File: src/rtl/pp_select_accumulate_if.sv
// pp_select_accumulate_if: operand, multiple-generator and product bus of the partial-product stage
interface pp_select_accumulate_if #(parameter int N_DIG = 4);
    localparam int W = 4 * N_DIG;
    localparam int MW = W + 4;
    logic            in_valid;
    logic            in_ready;
    logic [W-1:0]    x_bcd;
    logic [W-1:0]    y_bcd;
    logic [W-1:0]    x_bcd_o;
    logic [MW-1:0]   x1_4221;
    logic [MW-1:0]   x2_4221;
    logic [MW-1:0]   x3_4221;
    logic [MW-1:0]   x4_4221;
    logic [MW-1:0]   x5_4221;
    logic            out_valid;
    logic            out_ready;
    logic [2*W-1:0]  product_bcd;
    logic            bcd_err;
    modport master (
        output in_valid, x_bcd, y_bcd, x1_4221, x2_4221, x3_4221, x4_4221, x5_4221, out_ready,
        input  in_ready, x_bcd_o, out_valid, product_bcd, bcd_err
    );
    modport slave (
        input  in_valid, x_bcd, y_bcd, x1_4221, x2_4221, x3_4221, x4_4221, x5_4221, out_ready,
        output in_ready, x_bcd_o, out_valid, product_bcd, bcd_err
    );
endinterface

File: src/rtl/pp_select_accumulate.sv
// pp_select_accumulate: digit-serial BCD partial-product select and accumulate stage
module pp_select_accumulate #(
    parameter int N_DIG = 4
) (
    input  logic clk,
    input  logic rst_n,
    pp_select_accumulate_if.slave bus
);
    localparam int W = 4 * N_DIG;
    localparam int MW = W + 4;
    localparam int CW = N_DIG > 1 ? $clog2(N_DIG) : 1;
    typedef enum logic [1:0] {IDLE, LOAD, ITER, DONE} state_t;
    state_t state, state_nx;
    logic [W-1:0] x_reg, y_reg, acc_hi, prod_lo;
    logic [MW-1:0] m1, m2, m3, m4, m5, ma, mb, s;
    logic [CW-1:0] cnt;
    logic [2*W-1:0] prod_q;
    logic err_q, ov_q, bad, ge5, last;
    logic [3:0] d, de, b;
    function automatic logic [MW-1:0] to_8421(input logic [MW-1:0] v);
        logic [MW-1:0] r;
        r = '0;
        for (int i = 0; i <= N_DIG; i++)
            r[4*i+:4] = {1'b0, v[4*i+3], 2'b00} + {2'b00, v[4*i+2], 1'b0}
                      + {2'b00, v[4*i+1], 1'b0} + {3'b000, v[4*i]};
        return r;
    endfunction
    // Final decimal carry is dropped: operands never overflow N_DIG+1 digits.
    function automatic logic [MW-1:0] bcd_add(input logic [MW-1:0] a, input logic [MW-1:0] c);
        logic [MW-1:0] r;
        logic [4:0] t;
        logic cy;
        r = '0;
        cy = 1'b0;
        for (int i = 0; i <= N_DIG; i++) begin
            t = {1'b0, a[4*i+:4]} + {1'b0, c[4*i+:4]} + {4'b0000, cy};
            cy = t > 5'd9;
            r[4*i+:4] = cy ? t[3:0] + 4'd6 : t[3:0];
        end
        return r;
    endfunction
    // Digit d recoded as a + b with a in {0,5}, b in {0..4}; invalid digits act as 0.
    always_comb begin
        d = y_reg[4*cnt+:4];
        bad = d > 4'd9;
        de = bad ? 4'd0 : d;
        ge5 = de >= 4'd5;
        b = ge5 ? de - 4'd5 : de;
        ma = ge5 ? m5 : '0;
        mb = b == 4'd1 ? m1 : b == 4'd2 ? m2 : b == 4'd3 ? m3 : b == 4'd4 ? m4 : '0;
        s = bcd_add({4'd0, acc_hi}, bcd_add(ma, mb));
        last = cnt == CW'(N_DIG - 1);
    end
    always_comb begin
        state_nx = state;
        case (state)
            IDLE:    state_nx = bus.in_valid ? LOAD : IDLE;
            LOAD:    state_nx = ITER;
            ITER:    state_nx = last ? DONE : ITER;
            default: state_nx = bus.out_ready ? IDLE : DONE;
        endcase
    end
    always_ff @(posedge clk or negedge rst_n) begin
        if (!rst_n) begin
            state <= IDLE;
            x_reg <= '0;
            y_reg <= '0;
            m1 <= '0;
            m2 <= '0;
            m3 <= '0;
            m4 <= '0;
            m5 <= '0;
            acc_hi <= '0;
            prod_lo <= '0;
            cnt <= '0;
            prod_q <= '0;
            err_q <= 1'b0;
            ov_q <= 1'b0;
        end else begin
            state <= state_nx;
            ov_q <= state_nx == DONE;
            case (state)
                IDLE: if (bus.in_valid) begin
                    x_reg <= bus.x_bcd;
                    y_reg <= bus.y_bcd;
                    acc_hi <= '0;
                    prod_lo <= '0;
                    err_q <= 1'b0;
                end
                LOAD: begin
                    m1 <= to_8421(bus.x1_4221);
                    m2 <= to_8421(bus.x2_4221);
                    m3 <= to_8421(bus.x3_4221);
                    m4 <= to_8421(bus.x4_4221);
                    m5 <= to_8421(bus.x5_4221);
                    cnt <= '0;
                end
                ITER: begin
                    acc_hi <= s[MW-1:4];
                    prod_lo <= {s[3:0], prod_lo[W-1:4]};
                    err_q <= err_q | bad;
                    cnt <= cnt + 1'b1;
                    if (last) prod_q <= {s, prod_lo[W-1:4]};
                end
                default: ;
            endcase
        end
    end
    assign bus.in_ready = state == IDLE;
    assign bus.out_valid = ov_q;
    assign bus.product_bcd = prod_q;
    assign bus.bcd_err = err_q;
    assign bus.x_bcd_o = x_reg;
endmodule
File: src/flat_wrapper.sv
// flat-port wrapper written by rule: the top's interface ports become plain ports
module pp_select_accumulate_flat 
#(
    parameter int N_DIG = 4
)
  (clk, rst_n, bus_in_valid, bus_x_bcd, bus_y_bcd, bus_x1_4221, bus_x2_4221, bus_x3_4221, bus_x4_4221, bus_x5_4221, bus_out_ready, bus_in_ready, bus_x_bcd_o, bus_out_valid, bus_product_bcd, bus_bcd_err);
  pp_select_accumulate_if #(.N_DIG(N_DIG)) bus_i ();
  input  logic clk;
  input  logic rst_n;
  input wire logic [$bits(bus_i.in_valid)-1:0] bus_in_valid;
  input wire logic [$bits(bus_i.x_bcd)-1:0] bus_x_bcd;
  input wire logic [$bits(bus_i.y_bcd)-1:0] bus_y_bcd;
  input wire logic [$bits(bus_i.x1_4221)-1:0] bus_x1_4221;
  input wire logic [$bits(bus_i.x2_4221)-1:0] bus_x2_4221;
  input wire logic [$bits(bus_i.x3_4221)-1:0] bus_x3_4221;
  input wire logic [$bits(bus_i.x4_4221)-1:0] bus_x4_4221;
  input wire logic [$bits(bus_i.x5_4221)-1:0] bus_x5_4221;
  input wire logic [$bits(bus_i.out_ready)-1:0] bus_out_ready;
  output wire logic [$bits(bus_i.in_ready)-1:0] bus_in_ready;
  output wire logic [$bits(bus_i.x_bcd_o)-1:0] bus_x_bcd_o;
  output wire logic [$bits(bus_i.out_valid)-1:0] bus_out_valid;
  output wire logic [$bits(bus_i.product_bcd)-1:0] bus_product_bcd;
  output wire logic [$bits(bus_i.bcd_err)-1:0] bus_bcd_err;
  assign bus_i.in_valid = bus_in_valid;
  assign bus_i.x_bcd = bus_x_bcd;
  assign bus_i.y_bcd = bus_y_bcd;
  assign bus_i.x1_4221 = bus_x1_4221;
  assign bus_i.x2_4221 = bus_x2_4221;
  assign bus_i.x3_4221 = bus_x3_4221;
  assign bus_i.x4_4221 = bus_x4_4221;
  assign bus_i.x5_4221 = bus_x5_4221;
  assign bus_i.out_ready = bus_out_ready;
  assign bus_in_ready = bus_i.in_ready;
  assign bus_x_bcd_o = bus_i.x_bcd_o;
  assign bus_out_valid = bus_i.out_valid;
  assign bus_product_bcd = bus_i.product_bcd;
  assign bus_bcd_err = bus_i.bcd_err;
  pp_select_accumulate #(.N_DIG(N_DIG)) u_core (.clk(clk), .rst_n(rst_n), .bus(bus_i));
endmodule
File: config.mk
export PLATFORM = ihp-sg13g2
export DESIGN_NAME = pp_select_accumulate_flat
export DESIGN_NICKNAME = d
export VERILOG_FILES = /design/src/rtl/pp_select_accumulate_if.sv /design/src/rtl/pp_select_accumulate.sv /design/src/flat_wrapper.sv
export SDC_FILE = /design/constraint.sdc
export NUM_CORES = 1
export LEC_CHECK = 0
export BUFFER_PORTS_ARGS = -buffer_cell sg13g2_buf_2
export CORE_AREA = 25 25 245 248
export CTS_CLUSTER_SIZE = 8
export DETAILED_ROUTE_END_ITERATION = 10
export DIE_AREA = 0 0 270 273
export PLACE_DENSITY = 0.78
export SLEW_MARGIN = 0
export SYNTH_ARGS = -nofsm -noshare
export SYNTH_HDL_FRONTEND = slang
export SYNTH_SLANG_ARGS = --single-unit
File: constraint.sdc
create_clock -name clk -period 4.92 [get_ports clk]
set_input_delay 0.738 -clock clk [delete_from_list [all_inputs] [get_ports clk]]
set_output_delay 0.738 -clock clk [all_outputs]
set_load 0.05 [all_outputs]
==> results of run 1 <==
[stage by stage]
| stage | cells | TNS (ns) | area [um^2] |
|---|---|---|---|
| after floorplan | 1731 | 0 | 25800 |
| after global placement | 1928 | -0.291 | 27000 |
| after detailed placement | 1928 | -3.34 | 27000 |
| after CTS | 2032 | -0.000898 | 29100 |
| after global routing | 2068 | -6.42 | 29500 |
| final | 2068 | -1.41 | 29500 |
[worst max path at each step]
stage | from | slack, ns | cells past startpoint | end
floorplan | u_core.cnt[0] | 0.06 | 41 | u_core.bus.product_bcd[31]
global placement | u_core.cnt[0] | -0.07 | 30 | u_core.acc_hi[15]
detailed placement | u_core.cnt[0] | -0.32 | 32 | u_core.acc_hi[15]
CTS | u_core.cnt[0] | -0.0009 | 33 | u_core.acc_hi[14]
global route | u_core.cnt[0] | -0.53 | 32 | u_core.bus.product_bcd[31]
finish | u_core.cnt[0] | -0.19 | 33 | u_core.acc_hi[14]
[kinds of logic (layout without fill, tap and decap cells)]
family | after synthesis | in the layout
and+or+nand+nor | 670 | 670
AOI/OAI and AO/OA | 387 | 387
buffers and inverters | 251 | 588
DFF | 198 | 198
muxes | 118 | 118
xor gates and xnor gates | 107 | 107
[cells in the final DEF (no fill, tap or decap), types with 4 or more instances in the layout]
| cell type | n |
|---|---|
| sg13g2_nor3_2 | 9 |
| sg13g2_nor4_1 | 9 |
| sg13g2_buf_1 | 261 |
| sg13g2_dfrbpq_1 | 197 |
| sg13g2_and2_1 | 42 |
| sg13g2_mux2_1 | 110 |
| sg13g2_and3_1 | 19 |
| sg13g2_a221oi_1 | 45 |
| sg13g2_nand2b_1 | 23 |
| sg13g2_nor2_1 | 90 |
| sg13g2_or3_1 | 9 |
| sg13g2_nand3b_1 | 14 |
| sg13g2_buf_8 | 35 |
| sg13g2_nand3_1 | 87 |
| sg13g2_mux4_1 | 6 |
| sg13g2_xnor2_1 | 69 |
| sg13g2_or2_1 | 23 |
| sg13g2_a21oi_1 | 57 |
| sg13g2_and4_1 | 11 |
| sg13g2_a22oi_1 | 66 |
| sg13g2_nor3_1 | 37 |
| sg13g2_xor2_1 | 38 |
| sg13g2_a21oi_2 | 13 |
| sg13g2_inv_1 | 55 |
| sg13g2_buf_16 | 16 |
| sg13g2_a21o_1 | 32 |
| sg13g2_or4_1 | 9 |
| sg13g2_and2_2 | 4 |
| sg13g2_nor4_2 | 12 |
| sg13g2_nand2_1 | 212 |
| sg13g2_nand4_1 | 23 |
| sg13g2_nor2b_1 | 25 |
| sg13g2_buf_2 | 217 |
| sg13g2_o21ai_1 | 172 |
[worst max-delay path, delay by kind of cell, from the launching register on]
family,cells,cell delay (ns)
multiplexers,3,0.64
AO/OA/AOI/OAI,11,1.65
flip-flops,1,0.24
buffers and inverters,8,0.89
AND/OR/NAND/NOR,9,1.34
XOR/XNOR,2,0.21
[final cells by class]
| cell class | instances | area, um^2 |
|---|---|---|
| fill | 2415 | 18600 |
| multi-input combinational | 1282 | 14000 |
| sequential | 198 | 9700 |
| timing repair buffer | 483 | 3950 |
| clock buffer | 49 | 1500 |
| inverter | 50 | 278 |
| clock inverter | 6 | 32.7 |
[what timing repair did]
| action | CTS | global route |
|---|---|---|
| cloned | 0 | 0 |
| setup buffers | 49 | 38 |
| endpoints found under the setup margin | 14 | 16 |
| resized for setup | 34 | 25 |
| hold buffers | 0 | 0 |
| pin swaps | 41 | 56 |
[metal layers]
layer / vias up / share of wire (%) / track usage (%)
Metal1: 6845 / - / -
Metal2: 6192 / 47 / 22.9
Metal3: 523 / 47 / 16.6
Metal4: 4 / 5.5 / 0.313
Metal5: - / 0.049 / 0
==> run summary, run 1 <==
The flow ran to the end, but the final reports show violations. The checks that failed: max-fanout violations, negative setup slack. Data on the critical path is required at its endpoint by 5.18 ns. The most repeated cell in the gate-level netlist after synthesis was sg13g2_nand2_1.

Of the cells placed in the final design, the portion with a size suffix greater than 1 is 15.8%. The startpoint identified for the worst register-to-register timing path is u_core.cnt[0]. The logs give 0 for the max-slew violation total from the final report and 0 for the remaining routing DRC violations. The number of antenna violations at the first check in global routing was 0; the area of the mapped netlist was 0.0258 mm^2. Input and output buffers added on the ports amount to 186. The first-iteration detailed-routing DRC count was 939; the top cell type's share of synthesized area was 37.6%. The synthesized area divided by synthesized cell count was 14.9 um^2.

After synthesis, the most frequently instantiated cells are 212 x sg13g2_nand2_1, 198 x sg13g2_dfrbpq_1, 172 x sg13g2_o21ai_1. The die covers 0.0737 mm^2. The via count of the first global-routing pass is 13500, and the all-layer global routing usage is 9.81%. The final routed wire length divided by cell count was 27.4 um. The run gives 0.0206 ns as the worst clock skew. The register with the most flip-flops in the layout has 32 of them. The wire length on Metal3 was 26700 um; the register clock-pin slew on the reported worst setup and hold paths was 0.03 ns.

From synthesis to final layout, the design area changed by 14.2%. In this run, CTS created clock tree buffers numbering 49. In this run the standard cell core region covers 0.0481 mm^2.

The internal reg-to-reg setup slack was -0.19 ns; the effective utilization at floorplan was 53.7%. The synthesized netlist devotes 15.6% of its cell area to compound gates. The tightest min-delay check is of the reg -> reg type. For the number of max-fanout violations in the final report, the log shows 1. The cell count of the worst reg-to-reg path is 33, and the fmax is 196 MHz. The number of antenna diodes in the final layout is 0. By area the synthesized netlist is led by sg13g2_dfrbpq_1 38%, sg13g2_mux2_1 7.9%, sg13g2_o21ai_1 6.0%. The tools report the final HPWL from detailed placement as 44000 um. In the final design database the tool counted 2200 nets. The area fraction in and, or, nand and nor cells after synthesis was 23.1%; the standard-cell row count was 58. Counting instances, the worst hold path has a depth of 2. The cell at the slowest stage of the critical path was sg13g2_mux4_1. Final hold analysis gives a worst-case slack of 0.286 ns.

The detailed-route via count came out at 13600. After layout, the worst path uses 104% of the clock period. For this run, the share of the core covered by cells in the final layout is 61.3%. The run gives 187 as the count of pins on the block boundary. The most used flip-flop cell after synthesis is sg13g2_dfrbpq_1.

Distinct cell type count after synthesis: 41. The congestion estimate from routability-driven global placement came to 0.591. The tools report the endpoint of the worst hold-timing path as u_core.m3[13].

The endpoint identified for the worst register-to-register timing path is u_core.acc_hi[14]. STA puts the critical path data arrival time at 5.36 ns. Sort of element at the start of the critical path: a register. Setup repair after global routing could not meet its margin everywhere. Max-cap violations in this run came to 0. In the final routing, the length of wire on Metal2 measures 26800 um.

Entering global routing, the biggest net connects 17 pins. After synthesis the netlist holds a flip-flop and latch count of 198. The setup slack at placement was -0.316 ns; the maximum count of clock buffers along a single path was 3. In the synthesized netlist, the number of instances is 1731. The chip height is 273 um.

The number of nets in the synthesized netlist is 1867. STA classifies the critical path endpoint as a register. Measured against its own limit, the worst slew margin works out to 75.4%.

By area, the combinational part of the netlist is dominated by simple AND/OR/NAND/NOR gates. For this run, the detailed router's first-pass iteration total came to 5. The synthesized netlist devotes 6.02% of its cell area to XOR and XNOR gates. The die is 270 um wide.

The vias per cell was 6.56; the number of warning messages in the yosys log was 1. The largest single stage delay on the critical path is 0.30 ns. The logs give 5 for the deepest level of the CTS H-tree and 0 for the residual overflow from global routing.

The tools report the smallest setup slack after layout as -0.188 ns. In this run the most critical hold path is launched from u_core.m3[13]. The logs give 0 for the number of endpoints with negative hold slack in the final report and 198 for the TritonCTS sink count. The clock latency of the later-clocked register in the worst-skew pair is 0.39 ns. The tree is rooted in a sg13g2_buf_8. The top fanout value on the critical path is 8, and the number of nets with antenna violations after routing is 0. The first global-routing pass estimated 87100 um of wire.

The actual slew at the worst max-slew pin works out to 0.616 ns. The largest total area in the synthesized netlist belongs to sg13g2_dfrbpq_1. Multiplexer share of the synthesized area: 8.76%. Subtracting the final worst setup slack from the clock period gives 5.11 ns. The flow inserted 0 tap cells. The worst setup path is of the reg -> reg kind. The run gives 37.6% as the share of synthesized area occupied by flip-flops and latches. Setup violations remaining at the end of the flow were counted as 14.

Wire segments on Metal4 add up to 3140 um in the final route. TritonCTS built the clock tree. The routed design has 56700 um of wire.
Power of run 1 is left out: the tool's default activity adds up to more than one toggle a clock period on the data nets, which glitch-free logic cannot reach.
==> inputs of run 2 (changes only) <==
- SKIP_CTS_REPAIR_TIMING: not set -> 1
==> run 2 against run 1 <==
Net effect:
- the flow still finishes with violations (max-fanout violations, negative setup slack)
- non-clock buffer count is 13 lower
- die area stayed put
- clock-buffer cell count stayed put
- worst hold slack worse by 0.0035 ns
- routed wire length hardly changed
- final cell count is 0.63% lower
- register-to-register slack worse by 0.03 ns
- first-iteration DRC count is 5.4% lower
- final area is 0.16% lower
- maximum frequency is 0.63% lower
- global-route usage is 0.21 points lower
- sequential share of layout area is 0.059 points higher
- critical endpoint is now u_core.bus.product_bcd[31]
==> run summary, run 2 (synthesized netlist as in run 1, its figures left out) <==
The run gives 3 (unchanged) as the maximum count of clock buffers along a single path. The most common cell after layout, fill and taps aside is sg13g2_buf_1. The chip height is 273 um (unchanged), and the final routed wire length divided by cell count is 27.6 um (+0.68%). The detailed-route via count was 13600 (+0.61%).

The tools report the reg-to-reg startpoint as u_core.cnt[0]. The count of buffers from port buffering was 186 (unchanged); the cell count of the worst reg-to-reg path was 34 (+3.0%). The area added between synthesis and finish was 14.0%; the via count of the first global-routing pass was 13200 (-1.8%).

The final reports fail on max-fanout violations, negative setup slack. The path class of the tightest hold or removal check is reg -> reg. The horizontal die dimension is 270 um (unchanged), and the clock latency of the later-clocked register in the worst-skew pair is 0.39 ns (about the same).

The tools report the endpoint kind of the worst setup timing path as a register. For the count of antenna diodes in the layout, the log shows 0 (unchanged). The tools report the number of nets with antenna violations after routing as 0 (unchanged).

The headroom to the max-slew limit is 76.9% (+1.5 points). For hold timing, the worst endpoint is u_core.m3[13]. TritonCTS built the clock tree. The critical path required time came out at 5.17 ns (about the same). The run gives 0 (unchanged) as the residual overflow from global routing.

The area of the core region is 0.0481 mm^2 (unchanged), and the total routed wirelength is 56800 um (about the same). The deepest level of the CTS H-tree came out at 5 (unchanged). The tools report the area of the die as 0.0737 mm^2 (unchanged). The number of flip-flops under the largest register name works out to 32 (unchanged). The register clock-pin slew on the reported worst setup and hold paths was 0.03 ns (about the same); the final critical path time including I/O delays and setup was 5.14 ns (+0.0322 ns). The post-route clock period utilization was 104% (+0.65 points); the maximum number of pins on one net before global-route repair was 17 (unchanged). The internal reg-to-reg setup slack was -0.22 ns (-0.03 ns); the ratio of cells with drive above 1 in the final layout was 16.5% (+0.73 points).

The actual slew at the worst max-slew pin came out at 0.579 ns (-0.0369 ns). The number of tap cells inserted was 0 (unchanged). The startpoint identified for the worst hold timing path is u_core.m3[13]. The run gives -0.220 ns (-0.0322 ns) as the smallest setup slack after layout.

The first-pass GRT wire length is 85300 um (-2.1%), and the standard-cell row count is 58 (unchanged). The run gives 0.591 (unchanged) as the placer congestion estimate. The tools report the number of endpoints with negative hold slack in the final report as 0 (unchanged). The final-stage net count is 2187 (-0.59%), and the data arrival at the endpoint of the critical path is 5.39 ns (+0.03 ns).

Cell count of the worst hold path: 2 (unchanged). The sum of negative setup slack came out at -1.97 ns (-0.563 ns). The critical path in this run is classified as reg -> reg. The logs give 195 MHz (-0.63%) for the fmax and 53.7% (unchanged) for the effective utilization at floorplan. The TritonCTS sink count is 198 (unchanged), and the all-layer global routing usage is 9.59% (-0.21 points). The sort of element at the start of the critical path is a register. Number of max-fanout violations in the final report: 1 (unchanged). Setup repair after global routing could not meet its margin everywhere. The total setup violations reported at the end of the flow was 14 (unchanged).

The worst clock skew came out at 0.0196 ns (-0.000962 ns). For this design, the slowest cell found on the critical path is sg13g2_mux4_1. The tools report the number of iterations in the first detailed-routing pass as 5 (unchanged). The critical path's top delay family is compound AO/OA/AOI/OAI gates. The max capacitance violation total was 0 (unchanged); the buffering stage count on the worst path with inverters included was 8 (unchanged). The tools report the master cell of the clock root buffer as sg13g2_buf_8.

Top fanout value on the critical path: 6 (-2). Total clock buffers created by CTS: 49 (unchanged). Number of antenna violations at the first check in global routing: 0 (unchanged).

First-iteration detailed-routing DRC count: 888 (-5.4%). In the layout the commonest cells are 236 x sg13g2_buf_1, 224 x sg13g2_buf_2, 211 x sg13g2_nand2_1, 196 x sg13g2_dfrbpq_1, 172 x sg13g2_o21ai_1. The tools report the count of pins on the block boundary as 187 (unchanged). The vias per cell was 6.64 (+1.2%); the final HPWL from detailed placement was 44000 um (unchanged). The endpoint identified for the worst register-to-register timing path is u_core.bus.product_bcd[31]. The max-slew violation total from the final report is 0 (unchanged). The most frequent cell on the critical path is sg13g2_a221oi_1. The flow ran to the end, but the final reports show violations. Maximum cell stage delay along the critical path: 0.35 ns (+0.05 ns). The run gives 0 (unchanged) as the remaining routing DRC violations.
[run 2: cell count changes in the layout (fill, tap and decap cells not counted), sizes merged]
cell,delta
buf,-13
[run 2: routing by layer]
layer	up-vias	track usage [%]	routed length (um)
Metal4	9	0.254	2830
Metal5	-	0	44
Metal3	503	16.5	26700
Metal1	6816	-	-
Metal2	6319	22.2	27100
[run 2: per-stage QoR]
| stage | util (%) | setup slack [ns] | hold WS (ns) | cell area, um^2 | std cells |
|---|---|---|---|---|---|
| 2_1_floorplan | - | 0.0643 | 0.260 | 25800 | 1731 |
| 6_report | 61.2 | -0.220 | 0.283 | 29400 | 2055 |
| 4_1_cts | 59.4 | -0.367 | 0.285 | 28600 | 1983 |
| 3_5_place_dp | 56.2 | -0.316 | 0.277 | 27000 | 1928 |
| 5_1_grt | 61.2 | -0.546 | 0.300 | 29400 | 2055 |
| 3_3_place_gp | 56.2 | -0.0731 | 0.273 | 27000 | 1928 |
[run 2: how the worst max path moves through the flow]
stage,start,to,slack (ns),cells past startpoint
3_5_place_dp,u_core.cnt[0],u_core.acc_hi[15],-0.32,32
5_1_grt,u_core.cnt[0],u_core.bus.product_bcd[31],-0.55,33
6_report,u_core.cnt[0],u_core.bus.product_bcd[31],-0.22,34
3_3_place_gp,u_core.cnt[0],u_core.acc_hi[15],-0.07,30
4_1_cts,u_core.cnt[0],u_core.acc_hi[15],-0.37,32
2_1_floorplan,u_core.cnt[0],u_core.bus.product_bcd[31],0.06,41
[run 2: layout make-up]
cell class              count  area [um^2]
fillers                  2417        18700
inverters                  50          279
repair buffers            470         3950
multi-input cells        1282        14000
flip-flops and latches    198         9700
clock buffers              49         1500
clock inverters             6         32.7
[run 2: worst min-delay path: cells and delay by family (launching register included)]
family / cells / cell delay [ns]
flops: 1 / 0.18
simple gates: 1 / 0.04
compound gates: 1 / 0.04
Power of run 2 is left out for the same reason.
==> inputs of run 3 (changes only) <==
- RECOVER_POWER: not set -> 25
- SKIP_LAST_GASP: not set -> 1
==> run 3 against run 2 <==
Net effect:
- the run still ends with max-fanout violations, negative setup slack unresolved
- first-iteration DRC count is 0.11% higher
- maximum frequency hardly changed
- global-route usage stayed put
- largest cell class unchanged
- highest routed layer unchanged
==> run summary, run 3 (synthesized netlist as in run 1, its figures left out) <==
Setup repair after global routing could not meet its margin everywhere. Final routed wire length divided by cell count: 27.6 um (about the same). The effective utilization at floorplan is 53.7% (unchanged).

For the deepest level of the CTS H-tree, the log shows 5 (unchanged). The area used by multi-input combinational logic is 0.0140 mm^2 (unchanged). In this run the clock root is driven by a sg13g2_buf_8. The clock latency of the later-clocked register in the worst-skew pair came out at 0.39 ns (about the same). The cell at the slowest stage of the critical path is sg13g2_mux4_1.

TritonCTS built the clock tree. For the number of nets with antenna violations after routing, the log shows 0 (unchanged). Count of pins on the block boundary: 187 (unchanged). The residual overflow from global routing was 0 (unchanged); the critical path required time was 5.17 ns (about the same).

The vias per cell was 6.64 (about the same). The number of antenna violations at the first check in global routing is 0 (unchanged), and the area added between synthesis and finish is 14.0% (about the same). The worst register-to-register path begins at u_core.cnt[0].

The post-route clock period utilization is 104% (about the same). The maximum cell stage delay along the critical path was 0.35 ns (about the same); the final HPWL from detailed placement was 44000 um (unchanged). The final critical path time including I/O delays and setup works out to 5.14 ns (+0.00122 ns).

The sort of element at the start of the critical path was a register. The count of buffers from port buffering came out at 186 (unchanged). The highest layer used for signal routing is Metal5. The launching element of the worst setup path was u_core.cnt[0].

For the maximum number of pins on one net before global-route repair, the log shows 17 (unchanged). The library cells used most frequently in the layout, excluding fill and tap cells, are 238 x sg13g2_buf_1, 222 x sg13g2_buf_2, 211 x sg13g2_nand2_1, 196 x sg13g2_dfrbpq_1, 172 x sg13g2_o21ai_1. The logs give 58 (unchanged) for the standard-cell row count and 0 (unchanged) for the number of endpoints with negative hold slack in the final report.

Fmax: 195 MHz (about the same). Leaving out fill and tap cells, the most frequent cell in the layout is sg13g2_buf_1. The number of max-fanout violations in the final report was 1 (unchanged). Path category of the worst min-delay check: reg -> reg.

The total clock buffers created by CTS was 49 (unchanged). Number of iterations in the first detailed-routing pass: 5 (unchanged). Origin of the worst min-delay path: u_core.m3[13].

The routed wire length on Metal4 is 2820 um (-0.67%). For the finished layout cell area, the log shows 0.0294 mm^2 (about the same). The first-iteration detailed-routing DRC count is 889 (+0.11%), and the maximum count of clock buffers along a single path is 3 (unchanged). STA classifies the critical path endpoint as a register. The logs give 0 (unchanged) for the max capacitance violation total and 61.2% (about the same) for the share of the core filled with cells.

The Metal2 wire length is 27200 um (about the same). The number of tap cells inserted is 0 (unchanged). Horizontal die dimension: 270 um (unchanged).

The final-stage net count came out at 2187 (unchanged). The all-layer global routing usage was 9.59% (unchanged). The run gives -0.316 ns (unchanged) as the setup slack at placement. The run finished, with violations left. Top fanout value on the critical path: 6 (unchanged). The logs give 0.0270 mm^2 (unchanged) for the post-place instance area and 0 (unchanged) for the count of antenna diodes in the layout. For the remaining routing DRC violations, the log shows 0 (unchanged). In this design, the critical path's most frequently occurring cell is sg13g2_a221oi_1. The TritonCTS sink count was 198 (unchanged); the first-pass GRT wire length was 85300 um (unchanged). For the smallest setup slack after layout, the log shows -0.221 ns (-0.00122 ns).

By startpoint and endpoint, the worst setup path is classified as reg -> reg. The register clock-pin slew on the reported worst setup and hold paths is 0.03 ns (about the same), and the worst clock skew is 0.0196 ns (+0.00000130 ns). Number of flip-flops under the largest register name: 32 (unchanged).

The wire length on Metal3 came out at 26800 um (about the same). For the placer congestion estimate, the log shows 0.591 (unchanged). The total setup violations reported at the end of the flow is 14 (unchanged). The final reports fail on max-fanout violations, negative setup slack. The run gives 76.9% (about the same) as the headroom to the max-slew limit. The run gives 13600 (-0.022%) as the detailed-route via count.

The total routed wirelength is 56800 um (about the same), and the max-slew violation total from the final report is 0 (unchanged). The worst hold slack after final layout is 0.285 ns (+0.00261 ns). The area of the die came out at 0.0737 mm^2 (unchanged).

The tools report the area of the core region as 0.0481 mm^2 (unchanged). The ratio of cells with drive above 1 in the final layout was 16.4% (-0.097 points). Number of filler instances in the final layout: 2419 (+0.083%). The actual slew at the worst max-slew pin was 0.579 ns (-0.000429 ns); the chip height was 273 um (unchanged). The data arrival at the endpoint of the critical path is 5.39 ns (about the same), and the sequential standard cell area is 0.00970 mm^2 (unchanged). The via count of the first global-routing pass was 13200 (unchanged).
run 3: cell count changes in the layout (fill, tap and decap cells not counted):
cell	delta
sg13g2_buf_2	-2
sg13g2_buf_1	+2
run 3: cell type report:
cell class	instances	share of cell area [%]
clock inverters	6	0.111
inverters	50	0.950
clock buffers	49	5.11
repair buffers	470	13.4
flip-flops and latches	198	33.0
multi-input cells	1282	47.4
run 3: worst paths after layout:
| kind | to | slack, ns | cells after the start |
|---|---|---|---|
| min | u_core.m3[13] | 0.29 | 2 |
| max in group asynchronous | u_core.bus.product_bcd[8] | 2.95 | 6 |
| min in group asynchronous | u_core.bus.x_bcd_o[8] | 0.64 | 1 |
| max reg2reg | u_core.bus.product_bcd[31] | -0.22 | 34 |
| min reg2reg | u_core.m3[13] | 0.29 | 2 |
| max | u_core.bus.product_bcd[31] | -0.22 | 34 |
run 3: worst max-delay path: cells and delay by family, from the launching register on:
family	cells	cell delay, ns
compound gates	15	2.07
simple gates	8	1.04
mux	2	0.49
xor+xnor	1	0.21
flops	1	0.24
buf+inv	8	0.94
run 3: per-stage QoR:
| step | std cells | TNS, ns |
|---|---|---|
| CTS | 1983 | -4.16 |
| global route | 2055 | -6.60 |
| floorplan | 1731 | 0 |
| detailed placement | 1928 | -3.34 |
| global placement | 1928 | -0.291 |
| finish | 2055 | -2.00 |
run 3: per-layer routing:
layer   global-route usage (%)  vias up
Metal3                    16.5      501
Metal1                       -     6816
Metal2                    22.2     6318
Metal4                   0.254        9
Metal5                       0        -
Power of run 3 is left out for the same reason.
